===== config.mk =====
export PLATFORM = ihp-sg13g2
export DESIGN_NAME = share_encoder
export DESIGN_NICKNAME = d
export VERILOG_FILES = /design/src/rtl/share_encoder.sv
export SDC_FILE = /design/constraint.sdc
export NUM_CORES = 1
export LEC_CHECK = 0
export BUFFER_PORTS_ARGS = -buffer_cell sg13g2_buf_2
export CAP_MARGIN = 20
export CORE_UTILIZATION = 59
export DETAILED_ROUTE_END_ITERATION = 12
export PLACE_DENSITY = 0.95
export SYNTH_ARGS = -nofsm -noshare
export SYNTH_HDL_FRONTEND = slang
export SYNTH_SLANG_ARGS = --single-unit

===== constraint.sdc =====
create_clock -name clk -period 2.1 [get_ports clk]
set_input_delay 0.21 -clock clk [delete_from_list [all_inputs] [get_ports clk]]
set_output_delay 0.21 -clock clk [all_outputs]
set_load 0.05 [all_outputs]

===== src/rtl/share_encoder.sv =====
// share_encoder: splits x into D Boolean shares, folding in one rin chunk per cycle.
// Optional recombination self-check enabled by SHARE_ENCODER_SELFCHECK_EN.
module share_encoder #(
  parameter int D = 3,
  parameter int W = 8
) (
  input  logic               clk,
  input  logic               rst_n,
  input  logic               EncEnable,
  input  logic [W-1:0]       x,
  input  logic [(D-1)*W-1:0] rin,
  output logic [D*W-1:0]     share_out,
  output logic               EncDone,
  output logic               check_err
);

  localparam int CW = (D > 2) ? $clog2(D) : 1;

  typedef enum logic {IDLE, ACC} state_e;

  state_e               state_q, state_d;
  logic [CW-1:0]        cnt_q, cnt_d;
  logic [W-1:0]         acc_q, acc_d;
  logic [(D-1)*W-1:0]   rand_q, rand_d;
  logic [D*W-1:0]       share_q, share_d;
  logic                 done_q, done_d;
  logic [W-1:0]         chunk;
  logic [W-1:0]         acc_nx;
  logic                 last;

  // Select the single randomness chunk addressed by the step counter
  always_comb begin
    chunk = '0;
    for (int j = 0; j < D-1; j++) begin
      if (cnt_q == CW'(j)) chunk = rand_q[j*W +: W];
    end
  end

  assign acc_nx = acc_q ^ chunk;
  assign last   = (cnt_q == CW'(D-2));

  // Next-state and output logic: load, one XOR per step, abort or publish
  always_comb begin
    state_d = state_q;
    cnt_d   = cnt_q;
    acc_d   = acc_q;
    rand_d  = rand_q;
    share_d = share_q;
    done_d  = 1'b0;
    unique case (state_q)
      IDLE: begin
        if (EncEnable) begin
          acc_d   = x;
          rand_d  = rin;
          cnt_d   = '0;
          state_d = ACC;
        end else begin
          share_d = '0;
        end
      end
      ACC: begin
        if (!EncEnable) begin
          state_d = IDLE;
          share_d = '0;
        end else begin
          acc_d = acc_nx;
          cnt_d = cnt_q + 1'b1;
          if (last) begin
            share_d = {acc_nx, rand_q};
            done_d  = 1'b1;
            state_d = IDLE;
          end
        end
      end
      default: state_d = IDLE;
    endcase
  end

  // State and datapath registers
  always_ff @(posedge clk or negedge rst_n) begin
    if (!rst_n) begin
      state_q <= IDLE;
      cnt_q   <= '0;
      acc_q   <= '0;
      rand_q  <= '0;
      share_q <= '0;
      done_q  <= 1'b0;
    end else begin
      state_q <= state_d;
      cnt_q   <= cnt_d;
      acc_q   <= acc_d;
      rand_q  <= rand_d;
      share_q <= share_d;
      done_q  <= done_d;
    end
  end

  assign share_out = share_q;
  assign EncDone   = done_q;

`ifdef SHARE_ENCODER_SELFCHECK_EN
  logic [W-1:0] x_q;
  logic [W-1:0] recomb;
  logic         err_q, err_d;

  // Recombine the shares about to be published
  always_comb begin
    recomb = '0;
    for (int i = 0; i < D; i++) begin
      recomb = recomb ^ share_d[i*W +: W];
    end
    err_d = done_d && (recomb != x_q);
  end

  // Keep the loaded plaintext and the mismatch flag
  always_ff @(posedge clk or negedge rst_n) begin
    if (!rst_n) begin
      x_q   <= '0;
      err_q <= 1'b0;
    end else begin
      if (state_q == IDLE && EncEnable) x_q <= x;
      err_q <= err_d;
    end
  end

  assign check_err = err_q;
`else
  assign check_err = 1'b0;
`endif

endmodule


===== ihp-sg13g2_excerpts/config.mk =====
# From ihp-sg13g2/config.mk (excerpt)
# A value set with ?= is a default, which the design's own settings replace.
export DONT_USE_CELLS += \
sg13g2_lgcp_1 \
sg13g2_sighold \
sg13g2_slgcp_1 \
sg13g2_dfrbp_2
export MIN_ROUTING_LAYER    ?= Metal2
export MAX_ROUTING_LAYER    ?= Metal5

===== ihp-sg13g2_excerpts/tech.lef =====
# From ihp-sg13g2/lef/sg13g2_tech.lef (excerpt)
LAYER Metal2
  TYPE ROUTING ;
  DIRECTION VERTICAL ;
  PITCH 0.48 ;
  WIDTH 0.20 ;
END Metal2
LAYER Metal3
  TYPE ROUTING ;
  DIRECTION HORIZONTAL ;
  PITCH 0.42 ;
  WIDTH 0.20 ;
END Metal3
LAYER Metal4
  TYPE ROUTING ;
  DIRECTION VERTICAL ;
  PITCH 0.48 ;
  WIDTH 0.20 ;
END Metal4
LAYER Metal5
  TYPE ROUTING ;
  DIRECTION HORIZONTAL ;
  PITCH 0.42 ;
  WIDTH 0.20 ;
END Metal5
# From ihp-sg13g2/lef/sg13g2_stdcell.lef (excerpt)
SITE CoreSite
  CLASS CORE ;
  SIZE 0.48 BY 3.78 ;
END CoreSite

===== ihp-sg13g2_excerpts/setRC.tcl =====
# From ihp-sg13g2/setRC.tcl (excerpt)
# Resistance in kohm and capacitance in pF, per um of wire. Final timing uses extracted values instead.
set_layer_rc -layer Metal2 -resistance 2.53519E-03 -capacitance 1.69121E-04
set_layer_rc -layer Metal3 -resistance 1.54329E-03 -capacitance 1.82832E-04
set_layer_rc -layer Metal4 -resistance 6.31424E-04 -capacitance 1.66454E-04
set_layer_rc -layer Metal5 -resistance 6.84051E-04 -capacitance 8.57431E-05
set_wire_rc -signal -resistance 2.07259E-03 -capacitance 1.73072E-04
set_wire_rc -clock -resistance 2.48603E-03 -capacitance 1.44812E-04

===== ihp-sg13g2_excerpts/cells.lib =====
/* Parts of the Liberty data used for synthesis and timing (excerpt, values as in the source). It
   holds, for a selection of cell families, the type with the most instances after synthesis (run
   1). It also covers part of the worst setup path after layout (run 1). Some of that path's arcs
   have their delay table, with only the index points near the path's slews and loads. Everything
   else is left out. */
/* ihp-sg13g2/lib/sg13g2_stdcell_typ_1p20V_25C.lib */
library (sg13g2_stdcell_typ_1p20V_25C) {
  delay_model : table_lookup;
  capacitive_load_unit (1,pf);
  leakage_power_unit : "1pW";
  time_unit : "1ns";
  voltage_unit : "1V";
  nom_temperature : 25;
  nom_voltage : 1.2;
  operating_conditions (sg13g2_stdcell_typ_1p20V_25C) {
    process : 1;
    temperature : 25;
    voltage : 1.2;
  }
  lu_table_template (TIMING_DELAY_7x7ds1) {
    variable_1 : input_net_transition;
    variable_2 : total_output_net_capacitance;
  }
  cell (sg13g2_buf_1) {
    area : 7.2576;
    pin (X) {
      direction : "output";
      function : "A";
      max_capacitance : 0.3;
      timing () {
        related_pin : "A";
        timing_sense : positive_unate;
        timing_type : combinational;
        cell_rise (TIMING_DELAY_7x7ds1) {
          index_1 ("0.0966, 0.174, 0.3294");
          index_2 ("0.0234, 0.039, 0.0648");
          values ( \
            "0.149228, 0.192875, 0.26469", \
            "0.170779, 0.214343, 0.286279", \
            "0.202704, 0.246186, 0.317797" \
          );
        }
      }
    }
    pin (A) {
      direction : "input";
      capacitance : 0.00226339;
      rise_capacitance : 0.00229273;
      fall_capacitance : 0.00223405;
    }
  }
  cell (sg13g2_dfrbpq_1) {
    area : 48.9888;
    cell_leakage_power : 510.516;
    pin (Q) {
      direction : "output";
      function : "IQ";
      max_capacitance : 0.3;
      timing () {
        related_pin : "CLK";
        timing_sense : non_unate;
        timing_type : rising_edge;
        cell_rise (TIMING_DELAY_7x7ds1) {
          index_1 ("0.0186, 0.0966");
          index_2 ("0.001, 0.0234, 0.039");
          values ( \
            "0.156312, 0.221556, 0.264872", \
            "0.193883, 0.259702, 0.303134" \
          );
        }
      }
    }
    pin (CLK) {
      direction : "input";
      capacitance : 0.00276968;
      rise_capacitance : 0.00296935;
      fall_capacitance : 0.00253673;
    }
    pin (D) {
      direction : "input";
      capacitance : 0.00141962;
      rise_capacitance : 0.00140953;
      fall_capacitance : 0.00142972;
    }
    pin (RESET_B) {
      direction : "input";
      capacitance : 0.00508666;
      rise_capacitance : 0.00509659;
      fall_capacitance : 0.00507838;
    }
    ff (IQ,IQN) {
      clear : "RESET_B'";
      clocked_on : "CLK";
      next_state : "D";
    }
  }
  cell (sg13g2_inv_1) {
    area : 5.4432;
    cell_leakage_power : 63.0032;
    pin (Y) {
      direction : "output";
      function : "!(A)";
      max_capacitance : 0.3;
      timing () {
        related_pin : "A";
        timing_sense : negative_unate;
        timing_type : combinational;
        cell_fall (TIMING_DELAY_7x7ds1) {
          index_1 ("0.0966, 0.174");
          index_2 ("0.001, 0.0234, 0.039");
          values ( \
            "0.0396842, 0.11785, 0.155482", \
            "0.0504068, 0.151895, 0.196172" \
          );
        }
      }
    }
    pin (A) {
      direction : "input";
      capacitance : 0.00286745;
      rise_capacitance : 0.0029192;
      fall_capacitance : 0.00281571;
    }
  }
  cell (sg13g2_mux2_1) {
    area : 18.144;
    cell_leakage_power : 246.339;
    pin (X) {
      direction : "output";
      function : "(!S*A0)+(S*A1)";
      max_capacitance : 0.3;
    }
    pin (A0) {
      direction : "input";
      capacitance : 0.00278055;
      rise_capacitance : 0.00282301;
      fall_capacitance : 0.00273808;
    }
    pin (A1) {
      direction : "input";
      capacitance : 0.00288461;
      rise_capacitance : 0.0029269;
      fall_capacitance : 0.00284232;
    }
    pin (S) {
      direction : "input";
      capacitance : 0.00505031;
      rise_capacitance : 0.00509659;
      fall_capacitance : 0.00500403;
    }
  }
  cell (sg13g2_nand3_1) {
    area : 9.072;
    cell_leakage_power : 87.1848;
    pin (Y) {
      direction : "output";
      function : "!(A*B*C)";
      max_capacitance : 0.3;
    }
    pin (A) {
      direction : "input";
      capacitance : 0.00287977;
      rise_capacitance : 0.00291574;
      fall_capacitance : 0.0028438;
    }
    pin (B) {
      direction : "input";
      capacitance : 0.00300949;
      rise_capacitance : 0.00311491;
      fall_capacitance : 0.00290407;
    }
    pin (C) {
      direction : "input";
      capacitance : 0.00297917;
      rise_capacitance : 0.00310025;
      fall_capacitance : 0.00285809;
    }
  }
  cell (sg13g2_o21ai_1) {
    area : 9.072;
    cell_leakage_power : 126.64;
    pin (Y) {
      direction : "output";
      function : "!((A1+A2)*B1)";
      max_capacitance : 0.3;
      timing () {
        related_pin : "A1";
        timing_sense : negative_unate;
        timing_type : combinational;
        cell_rise (TIMING_DELAY_7x7ds1) {
          index_1 ("0.0186, 0.0966, 0.174");
          index_2 ("0.001, 0.0234");
          values ( \
            "0.0668415, 0.223627", \
            "0.0953483, 0.256032", \
            "0.113884, 0.283765" \
          );
        }
      }
      timing () {
        related_pin : "A2";
        timing_sense : negative_unate;
        timing_type : combinational;
        cell_fall (TIMING_DELAY_7x7ds1) {
          index_1 ("0.0966, 0.174, 0.3294");
          index_2 ("0.001, 0.0234");
          values ( \
            "0.0625656, 0.168741", \
            "0.0752713, 0.197652", \
            "0.0903018, 0.244209" \
          );
        }
      }
    }
    pin (A1) {
      direction : "input";
      capacitance : 0.00337155;
      rise_capacitance : 0.00346418;
      fall_capacitance : 0.00327892;
    }
    pin (A2) {
      direction : "input";
      capacitance : 0.0033406;
      rise_capacitance : 0.00352754;
      fall_capacitance : 0.00315366;
    }
    pin (B1) {
      direction : "input";
      capacitance : 0.00320963;
      rise_capacitance : 0.00329962;
      fall_capacitance : 0.00311964;
    }
  }
}

== Word level (Yosys, flattened, before mapping) ==
Cells that the tools add are included.
Storage, ports and cells
  word-level logic and storage cells: 37
  input bits: 27
  bits in registers: 52
Operators by class
  equal/unequal tests: 5
  multiplexer cells: 19
  bitwise logic cells: 2
  reductions and logical operators: 4
  $add $sub $neg: 1
Operator list (number)
  2-to-1 mux 24 bit: 3
  case mux 24 bit (2 select lines): 1
  2-to-1 mux 8 bit: 4
  case mux 8 bit (2 select lines): 1
  XOR 8 bit: 1
  2-to-1 mux 1 bit: 6
  != test 2 bit, second input constant: 3
  AND reduction 2 bit: 3
  2-to-1 mux 2 bit: 2
  case mux 2 bit (2 select lines): 1
  != test 3 x 2 -> 1 bit, second input constant: 1
  adder 2 x 1 -> 2 bit, second input constant: 1
  == test 2 x 1 -> 1 bit, second input constant: 1
  logical NOT 2 bit: 1
  case mux 1 bit (2 select lines): 1
  inverter 1 bit: 1

== Longest topological paths before layout ==
Gate-level depths: netlist (run 1).
  depth after elaboration: 7
  mapped depth: 6

== Worst setup path after synthesis (run 1) ==
OpenSTA, ideal clock, no wires.
  path kind: reg2reg
  start: register cnt_q[1]
  end: register share_q[16] (netlist: share_out[16])
  setup time: 119 ps
  stages on the path, launching flop included: 7
  slack: 1247 ps
  path buffers: 2
  arrival: 733 ps
  clock period less this slack: 853 ps
  required time: 1981 ps
  cell sequence: dfrbpq_1 nand2b_1 buf_4 o21ai_1 buf_4 inv_4 a21o_1
Between the ends
  cells in the longest elaborated chain, start to end: 7
Ends and longest elaborated chain
  start, declared: RTL line 22  | logic [CW-1:0] cnt_q, cnt_d;
  start signal, assigned: RTL line 90  | cnt_q <= cnt_d;
  logical NOT 2 bit: RTL line 35  | if (cnt_q == CW'(j)) chunk = rand_q[j*W +: W];
  2-to-1 mux 8 bit (2 in a row): RTL line 35
  XOR 8 bit: RTL line 39  | assign acc_nx = acc_q ^ chunk;
  2-to-1 mux 24 bit: RTL line 68  | if (last) begin
  2-to-1 mux 24 bit: RTL line 62  | if (!EncEnable) begin
  case mux 24 bit (2 select lines): RTL line 50  | unique case (state_q)
  end signal, assigned: RTL line 93  | share_q <= share_d;
  end, declared: RTL line 25  | logic [D*W-1:0] share_q, share_d;
Several ways; a longest one is shown, not always the timed one. The select of a mux whose other input is x is not followed.
A chain may end at the register's enable or synchronous reset.

== Final worst setup path (run 1) ==
  start: register state_q
  end: register share_q[7] (netlist: share_out[7])
Between the ends
  cells in the longest elaborated chain, start to end: 3
Ends and longest elaborated chain
  start, declared: RTL line 21  | state_e state_q, state_d;
  start signal, assigned: RTL line 89  | state_q <= state_d;
  inverter 1 bit (no line)
  != test 2 bit (no line)
  AND reduction 2 bit (no line)
Several ways; a longest one is shown, not always the timed one.

== The excerpt's cells in the synthesized netlist (run 1) ==
Instances and area
  dfrbpq_1: number 52, area of all instances 2547.4 um^2
  inv_1: number 27, area of all instances 147.0 um^2
  mux2_1: number 25, area of all instances 453.6 um^2
  nand3_1: number 24, area of all instances 217.7 um^2
  o21ai_1: number 18, area of all instances 163.3 um^2
  buf_1: number 4, area of all instances 29.0 um^2
  types not in the excerpt (17): number 76, area of all instances 838.0 um^2
  total: number 226, area of all instances 4396.0 um^2

== Slew, load and delay along the final worst setup path (run 1) ==
Loads are pin plus wire capacitance. Wire resistance can move a delay away from a plain table lookup.
Launch
  path kind: reg2reg
  launch clock arrival: 0.2317 ns
Arc by arc
  dfrbpq_1: arc CLK -> Q, transitions rise -> rise, wire delay to the input 0.0000 ns, input transition 0.0486 ns, fanout 6, output load 0.0319 pF, arc delay 0.2592 ns
  buf_1: arc A -> X, transitions rise -> rise, wire delay to the input 0.0003 ns, input transition 0.1348 ns, fanout 7, output load 0.0311 pF, arc delay 0.1810 ns
  inv_1: arc A -> Y, transitions rise -> fall, wire delay to the input 0.0006 ns, input transition 0.1328 ns, fanout 2, output load 0.0094 pF, arc delay 0.0780 ns
  o21ai_1: arc A1 -> Y, transitions fall -> rise, wire delay to the input 0.0000 ns, input transition 0.0551 ns, fanout 3, output load 0.0206 pF, arc delay 0.2186 ns
  buf_1: arc A -> X, transitions rise -> rise, wire delay to the input 0.0001 ns, input transition 0.2319 ns, fanout 8, output load 0.0472 pF, arc delay 0.2484 ns
  o21ai_1: arc A2 -> Y, transitions rise -> fall, wire delay to the input 0.0014 ns, input transition 0.1978 ns, fanout 1, output load 0.0049 pF, arc delay 0.1000 ns
End of the path
  arrival: 1.3196 ns
  required time: 2.2109 ns
  slack: 0.8914 ns

==> results of run 1 <==
[cells in the final DEF (no fill, tap or decap), types with 2 or more instances in the layout]
cell / Yosys / routed
a21o_1: 16 / 16
a22oi_1: 8 / 8
buf_1: 4 / 23
buf_2: 5 / 53
buf_4: 3 / 9
dfrbpq_1: 52 / 52
inv_1: 27 / 31
mux2_1: 25 / 25
nand2_1: 10 / 10
nand3_1: 24 / 24
nand4_1: 8 / 8
nor2b_2: 2 / 2
nor3_1: 8 / 8
o21ai_1: 18 / 18
xnor2_1: 8 / 8
[stage by stage]
step / instance area (µm²) / power (mW) / utilization (%) / hold slack, ps / setup WS, ps
2_1_floorplan: 4400 / 1.89 / - / 276 / 1250
3_3_place_gp: 4900 / 2.00 / 68.6 / 287 / 932
3_5_place_dp: 4900 / 2.02 / 68.6 / 290 / 914
4_1_cts: 5050 / 2.38 / 70.7 / 152 / 895
5_1_grt: 5050 / 2.47 / 70.7 / 130 / 791
6_report: 5050 / 2.37 / 70.7 / 166 / 891
[power by group]
part | switching [mW] | internal [mW]
logic | 0.223 | 0.176
clock network | 0.207 | 0.164
registers | 0.0866 | 1.52
[cell families (layout without fill, tap and decap cells)]
kind of cell           Yosys count  after routing  share of synthesized area, %
XOR/XNOR                         8              8                          2.64
flip-flops                      52             52                          57.9
buffers and inverters           41            117                          6.81
multiplexers                    25             25                          10.3
AND/OR/NAND/NOR                 56             56                          11.6
AO/OA/AOI/OAI                   43             43                          10.5
other                            1              1                         0.165
[metal layers]
metal / global-route usage [%] / routed length [µm] / vias up
Metal1: - / - / 970
Metal2: 20.4 / 4150 / 784
Metal3: 11.6 / 3240 / 62
Metal4: 0.355 / 335 / 0
Metal5: 0 / 0 / -
[cell type report]
cell class / count / area, µm²
multi-input combinational: 132 / 1540
timing repair buffer: 76 / 648
fill: 307 / 2090
clock inverter: 4 / 21.8
tie: 1 / 7.26
inverter: 28 / 158
clock buffer: 9 / 131
sequential: 52 / 2550
[registers in the layout, summed over array words and instances (netlist names)]
| signal | count |
|---|---|
| rand_q | 16 |
| acc_q | 8 |
| state_q | 1 |
| cnt_q | 2 |
| share_out | 24 |
| EncDone | 1 |
[critical path: stages (launching register included)]
cell and delay [ps]:
dfrbpq_1 260, buf_1 180, inv_1 80, o21ai_1 220
buf_1 250, o21ai_1 100
[how the worst max path moves through the flow]
stage,startpoint,endpoint,cells after the start
after floorplan,cnt_q[1]$_DFFE_PN0P_,share_out[16]$_DFFE_PN0P_,6
after global placement,state_q$_DFF_PN0_,share_out[4]$_DFFE_PN0P_,5
after detailed placement,state_q$_DFF_PN0_,share_out[7]$_DFFE_PN0P_,5
after CTS,state_q$_DFF_PN0_,share_out[4]$_DFFE_PN0P_,5
after global routing,state_q$_DFF_PN0_,share_out[4]$_DFFE_PN0P_,5
final,state_q$_DFF_PN0_,share_out[7]$_DFFE_PN0P_,5
==> results.txt, run 1 <==
outcome: finished clean
core area: 7150 µm²
# nets final: 327
root buffer cell: buf_4
reg2reg start: state_q$_DFF_PN0_
routability-driven placement congestion ratio: 0.495
first-pass GRT wire length: 12400 µm
post-synthesis sequential area ratio: 57.9%
# Taps: 0
Clock Tree Buf Depth: 2
Most used DFF post-synth: dfrbpq_1
CTS tree: built
chip height: 121 µm
Yosys reg bits: 52
final WL: 7720 µm
Reg2Reg Depth: 5
PD cells: 470 nW/µm²
CTS Buf Count: 9
max-fanout violation count: 0
largest net degree at the start of global routing: 9
Ports: 53
Hold Path Sink: rand_q[3]$_DFFE_PN0P_
die area: 14700 µm²
Pins Over Slew Limit: 0
worst hold path cell count: 2
ant diodes: 0
FMAX: 827 MHz
post-synth top area share: 57.9%
WL per Instance: 25.6 µm
worst min path class: in2reg
worst-margin pin slew: 232 ps
CP Capture Type: flip-flop
Resized cells post-CTS: 0
HPWL Detailed: 6090 µm
Synth area leaders: dfrbpq_1, mux2_1, nand3_1
Pleak: 164 nW
vias: 1816
Post-Route Skew: 3.74 ps
min cycle time layout: 1210 ps
DRT Pass-1 Iters: 4
RSZ-0062 raised after global routing: no
Final setup viols: 0
r2r setup slk: 890 ps
Setup Buffers After CTS: 0
final critical-path share of the clock period: 57.6%
share of layout cells above drive strength 1: 21.5%
Routed Antenna Nets: 0
initial antenna violation count: 0
fin cells: 302
Syn. warnings: 1
clock latency on the worst-skew pair: 230 ps
WS Path Type: reg2reg
reg-to-reg endpoint: share_out[7]$_DFFE_PN0P_
min-delay src: rin[3]
Iteration-0 DRC Markers: 112
I/O Buffers: 51
Die Width: 121 µm
startpoint type of the worst setup path: flip-flop
CP max FO: 8
drc violations: 0
syn_area_per_cell: 19.5 µm²
list of most frequent post-synthesis cells: dfrbpq_1, inv_1, mux2_1
FP Rows: 22
Cells after DPL: 289
H-tree Lvls: 3
clk sinks: 52
area grow syn2layout: 15.0%
Max-Slew Margin vs Limit: 90.8%
dominant cell type by area after synthesis: dfrbpq_1
Mapped Cells: 226
Final Hold Fails: 0
setup TNS: 0 ps
Max-Cap Viols: 0
Required @ worst endpoint: 2210 ps
worst vdd ir: 7.24 mV
vias in the first global route: 1931
Clock Pin Slew Worst Setup and Hold Paths: 50 ps
gr usage total: 7.83%
Synth cell types: 23
initial core utilization: 61.5%
drt via density: 6.01
most frequent cell after synthesis: dfrbpq_1
# hold bufs at CTS: 0
mapped cell area: 4400 µm²
crit path DAT: 1320 ps
syn_nets: 253
gr ovfl total: 0
Note: power is estimated with default switching activity, not from simulation.
==> run 2, diff against run 1 <==
--- a/config.mk
+++ b/config.mk
@@ -7,9 +7,9 @@
 export LEC_CHECK = 0
 export BUFFER_PORTS_ARGS = -buffer_cell sg13g2_buf_2
 export CAP_MARGIN = 20
-export CORE_UTILIZATION = 59
+export CORE_UTILIZATION = 49
 export DETAILED_ROUTE_END_ITERATION = 12
-export PLACE_DENSITY = 0.95
+export PLACE_DENSITY = 0.88
 export SYNTH_ARGS = -nofsm -noshare
 export SYNTH_HDL_FRONTEND = slang
 export SYNTH_SLANG_ARGS = --single-unit
==> constraint.sdc (replaced) <==
create_clock -name clk -period 1.05 [get_ports clk]
set_input_delay 0.105 -clock clk [delete_from_list [all_inputs] [get_ports clk]]
set_output_delay 0.105 -clock clk [all_outputs]
set_load 0.05 [all_outputs]
==> run 2 against run 1 <==
Effect of this change: sequential share of layout area decreased by 1.2 points; critical endpoint is now share_out[4]$_DFFE_PN0P_; critical path depth unchanged; final cell count increased by 2.0%; critical path type unchanged; clock skew rose by 0.57 ps; highest routed layer is now Metal5; first-iteration DRC count up 42%.
==> results.txt, run 2 (synthesis results as in run 1) <==
outcome: finished clean
Fillers: 434
WS Path Type: reg2reg
crit path buf inv count: 2
FP Rows: 24
die area: 16800 µm²
worst min path class: in2reg
# Taps: 0
Largest delay share family, worst path: compound AO/OA/AOI/OAI gates
gr usage total: 7.12%
CTS tree: built
core area: 8530 µm²
# nets final: 333
HPWL Detailed: 6600 µm
Iteration-0 DRC Markers: 159
Final setup viols: 0
Routed Antenna Nets: 0
CP max FO: 8
area grow syn2layout: 17.8%
vias in the first global route: 1961
drc violations: 0
final hold slack: 57.6 ps
slowest CP cell: o21ai_1
vias: 1847
WL Metal2: 4590 µm
RSZ-0062 raised after global routing: no
ant diodes: 0
CTS Buf Count: 9
startpoint type of the worst setup path: flip-flop
Die Width: 130 µm
root buffer cell: buf_4
crit path DAT: 1080 ps
most common library cell in the layout ignoring fill and taps: buf_2
max reg flops: 24
clk sinks: 52
min cycle time layout: 964 ps
clock latency on the worst-skew pair: 230 ps
I/O Buffers: 51
first-pass GRT wire length: 13300 µm
initial antenna violation count: 0
Max-Cap Viols: 0
reg2reg start: cnt_q[1]$_DFFE_PN0P_
worst-margin pin slew: 270 ps
cells along the critical path: nand2b_1, o21ai_1, buf_8, buf_8, o21ai_1
gr ovfl total: 0
DRT Pass-1 Iters: 4
fin cells: 308
initial core utilization: 51.5%
most frequent cells in the layout: buf_2, dfrbpq_1, inv_1
CP Capture Type: flip-flop
max-fanout violation count: 0
share of layout cells above drive strength 1: 24.7%
Tot Pwr: 4.83 mW
final WL: 8560 µm
final critical-path share of the clock period: 91.8%
Final Hold Fails: 0
H-tree Lvls: 3
crit path from: cnt_q[1]$_DFFE_PN0P_
Metal3 wire length: 3530 µm
Cells after DPL: 294
Pleak: 240 nW
Clock Tree Buf Depth: 2
setup TNS: 0 ps
largest net degree at the start of global routing: 9
worst vdd ir: 6.04 mV
CP peak stage delay: 250 ps
FMAX: 1040 MHz
WL per Instance: 27.8 µm
Post-Route Skew: 4.31 ps
Max-Slew Margin vs Limit: 89.2%
chip height: 130 µm
routability-driven placement congestion ratio: 0.494
Pins Over Slew Limit: 0
Ports: 53
Required @ worst endpoint: 1170 ps
min-delay src: rin[10]
Metal4 wire len: 425 µm
Clock Pin Slew Worst Setup and Hold Paths: 50 ps
PD cells: 932 nW/µm²
drt via density: 6.00
## run 2: metrics by stage
| step | util (%) | setup WS, ps | area [µm²] |
|---|---|---|---|
| 3_5_place_dp | 58.5 | 69.7 | 5000 |
| 6_report | 60.7 | 85.9 | 5180 |
| 5_1_grt | 60.7 | 15.3 | 5180 |
| 4_1_cts | 60.3 | 56.4 | 5150 |
| 2_1_floorplan | - | 197 | 4400 |
| 3_3_place_gp | 58.5 | 102 | 5000 |
## run 2: what timing repair did
item	CTS	global route
hold endpoints to repair	0	0
setup buffers	0	1
hold buffers	0	0
setup endpoints to repair	0	7
gates resized for setup	0	3
## run 2: metal layers
| layer | share of wire (%) | vias up | global-route usage, % |
|---|---|---|---|
| Metal5 | 0.13 | - | 0 |
| Metal2 | 54 | 797 | 18.9 |
| Metal1 | - | 976 | - |
| Metal3 | 41 | 72 | 10.3 |
| Metal4 | 5.0 | 2 | 0.413 |
## run 2: path summary, 6_finish.rpt
kind                       cells after the start                        end  slack, ps
min in group asynchronous                      1   share_out[6]$_DFFE_PN0P_        140
min                                            2     rand_q[10]$_DFFE_PN0P_         60
max reg2reg                                    5   share_out[4]$_DFFE_PN0P_         90
max in group asynchronous                      3  share_out[16]$_DFFE_PN0P_        560
min reg2reg                                    2  share_out[11]$_DFFE_PN0P_        300
max                                            5   share_out[4]$_DFFE_PN0P_         90
## run 2: worst register-to-register path, stage by stage, from the launching register on
cell,delay [ps]
dfrbpq_2,210
nand2b_1,100
o21ai_1,250
buf_8,150
buf_8,80
o21ai_1,60
## run 2: final cells by class
type	count	area [µm²]	share of cell area, %
tie cells	1	7.26	0.140
multi-input cells	132	1550	29.9
clock buffers	9	131	2.52
inverters	28	158	3.05
repair buffers	82	766	14.8
clock inverters	4	21.8	0.420
flip-flops and latches	52	2550	49.2
## run 2: power breakdown
part	internal (mW)	total [mW]	switching [mW]
clock network	0.328	0.762	0.434
logic	0.383	0.851	0.468
registers	3.04	3.21	0.179
total	3.75	4.83	1.08
==> run 3, diff against run 2 <==
--- a/config.mk
+++ b/config.mk
@@ -8,6 +8,7 @@
 export BUFFER_PORTS_ARGS = -buffer_cell sg13g2_buf_2
 export CAP_MARGIN = 20
 export CORE_UTILIZATION = 49
+export CTS_BUF_LIST = sg13g2_buf_16
 export DETAILED_ROUTE_END_ITERATION = 12
 export PLACE_DENSITY = 0.88
 export SYNTH_ARGS = -nofsm -noshare
==> run 3 against run 2 <==
Effect of this change: clock skew down 1.4 ps; largest power group unchanged; die area unchanged; first-iteration DRC count down 29%; via count down 1.8%; non-clock buffer count unchanged; design area up 5.0%; critical endpoint is now share_out[15]$_DFFE_PN0P_; core utilization up 3.0 points; worst hold slack better by 75 ps.
==> results.txt, run 3 (synthesis results as in run 1) <==
crit path DAT: 1040 ps
routability-driven placement congestion ratio: 0.494
Max-Slew Margin vs Limit: 89.2%
Clock Tree Buf Depth: 2
Max-Cap Viols: 0
H-tree Lvls: 3
DP Worst Slack: 69.7 ps
Cells after DPL: 294
Die Width: 130 µm
DR top layer: Metal4
vias: 1814
fin cells: 308
max reg flops: 24
reg-to-reg endpoint: share_out[15]$_DFFE_PN0P_
r2r setup slk: 60 ps
vias in the first global route: 1981
reg2reg start: cnt_q[1]$_DFFE_PN0P_
final WL: 8490 µm
PD cells: 1090 nW/µm²
Routed Antenna Nets: 0
Hold Path Sink: rand_q[14]$_DFFE_PN0P_
CTS tree: built
root buffer cell: buf_16
first-pass GRT wire length: 13400 µm
max-fanout violation count: 0
Metal3 wire length: 3530 µm
WS Path Type: reg2reg
Required @ worst endpoint: 1090 ps
gr ovfl total: 0
Final Hold Fails: 0
gr usage total: 7.15%
most frequent cells in the layout: buf_2, dfrbpq_1, inv_1
CP max FO: 5
outcome: finished clean
# hold bufs at CTS: 0
worst vdd ir: 7.39 mV
most common library cell in the layout ignoring fill and taps: buf_2
CTS Buf Count: 9
min cycle time layout: 993 ps
initial antenna violation count: 0
post-route design area: 5440 µm²
Ports: 53
final critical-path share of the clock period: 94.6%
ant diodes: 0
drt via density: 5.89
Pleak: 234 nW
startpoint type of the worst setup path: flip-flop
worst min path class: in2reg
final worst setup slack: 57.1 ps
Post-Route Skew: 2.87 ps
largest net degree at the start of global routing: 9
worst-margin pin slew: 270 ps
final hold slack: 133 ps
setup TNS: 0 ps
WL per Instance: 27.6 µm
# nets final: 333
Metal4 wire len: 274 µm
core area: 8530 µm²
worst hold path cell count: 2
HPWL Detailed: 6600 µm
chip height: 130 µm
Pins Over Slew Limit: 0
initial core utilization: 51.5%
Final setup viols: 0
FMAX: 1010 MHz
placed cell areas: 5000 µm²
CP Capture Type: flip-flop
# Taps: 0
WL Metal2: 4680 µm
area grow syn2layout: 23.6%
Clock Pin Slew Worst Setup and Hold Paths: 20 ps
Iteration-0 DRC Markers: 113
die area: 16800 µm²
Tot Pwr: 5.91 mW
clock latency on the worst-skew pair: 160 ps
drc violations: 0
min-delay src: rin[14]
Core Util, Final: 63.7%
share of layout cells above drive strength 1: 24.0%
FP Rows: 24
Reg2Reg Depth: 5
clk sinks: 52
I/O Buffers: 51
DRT Pass-1 Iters: 4
==> run 3: worst max path at each step <==
stage,from,to,slack [ps]
6_report,cnt_q[1]$_DFFE_PN0P_,share_out[15]$_DFFE_PN0P_,60
5_1_grt,cnt_q[1]$_DFFE_PN0P_,share_out[3]$_DFFE_PN0P_,-3
4_1_cts,cnt_q[1]$_DFFE_PN0P_,share_out[5]$_DFFE_PN0P_,60
3_5_place_dp,cnt_q[1]$_DFFE_PN0P_,share_out[17]$_DFFE_PN0P_,70
3_3_place_gp,cnt_q[1]$_DFFE_PN0P_,share_out[6]$_DFFE_PN0P_,100
2_1_floorplan,cnt_q[1]$_DFFE_PN0P_,share_out[16]$_DFFE_PN0P_,200
==> run 3: final cells by class <==
class | count | area [µm²]
Inverter | 28 | 158
Sequential cell | 52 | 2550
Clock buffer | 9 | 408
Tie cell | 1 | 7.26
Timing Repair Buffer | 82 | 751
Clock inverter | 4 | 21.8
Fill cell | 411 | 3100
Multi-Input combinational cell | 132 | 1540
==> run 3: critical path: stages, from the launching register on <==
cell and delay, ps:
dfrbpq_1 210, nand2b_1 110, o21ai_1 250, buf_8 150
buf_2 100, o21ai_1 60
==> run 3: layer usage <==
metal,vias to the layer above,track usage (%)
Metal5,-,0
Metal3,36,10.2
Metal2,801,19.0
Metal4,0,0.578
Metal1,977,-
==> run 3: timing repair <==
| action | 4_1_cts | 5_1_grt |
|---|---|---|
| setup endpoints to repair | 0 | 6 |
| resized for setup | 0 | 1 |
| setup buffers | 0 | 1 |
==> run 3: power by group <==
part | internal (mW) | total (mW) | switching, mW
Clock | 1.26 | 1.83 | 0.578
Combinational | 0.378 | 0.841 | 0.464
Sequential | 3.05 | 3.23 | 0.183
Total | 4.69 | 5.91 | 1.22
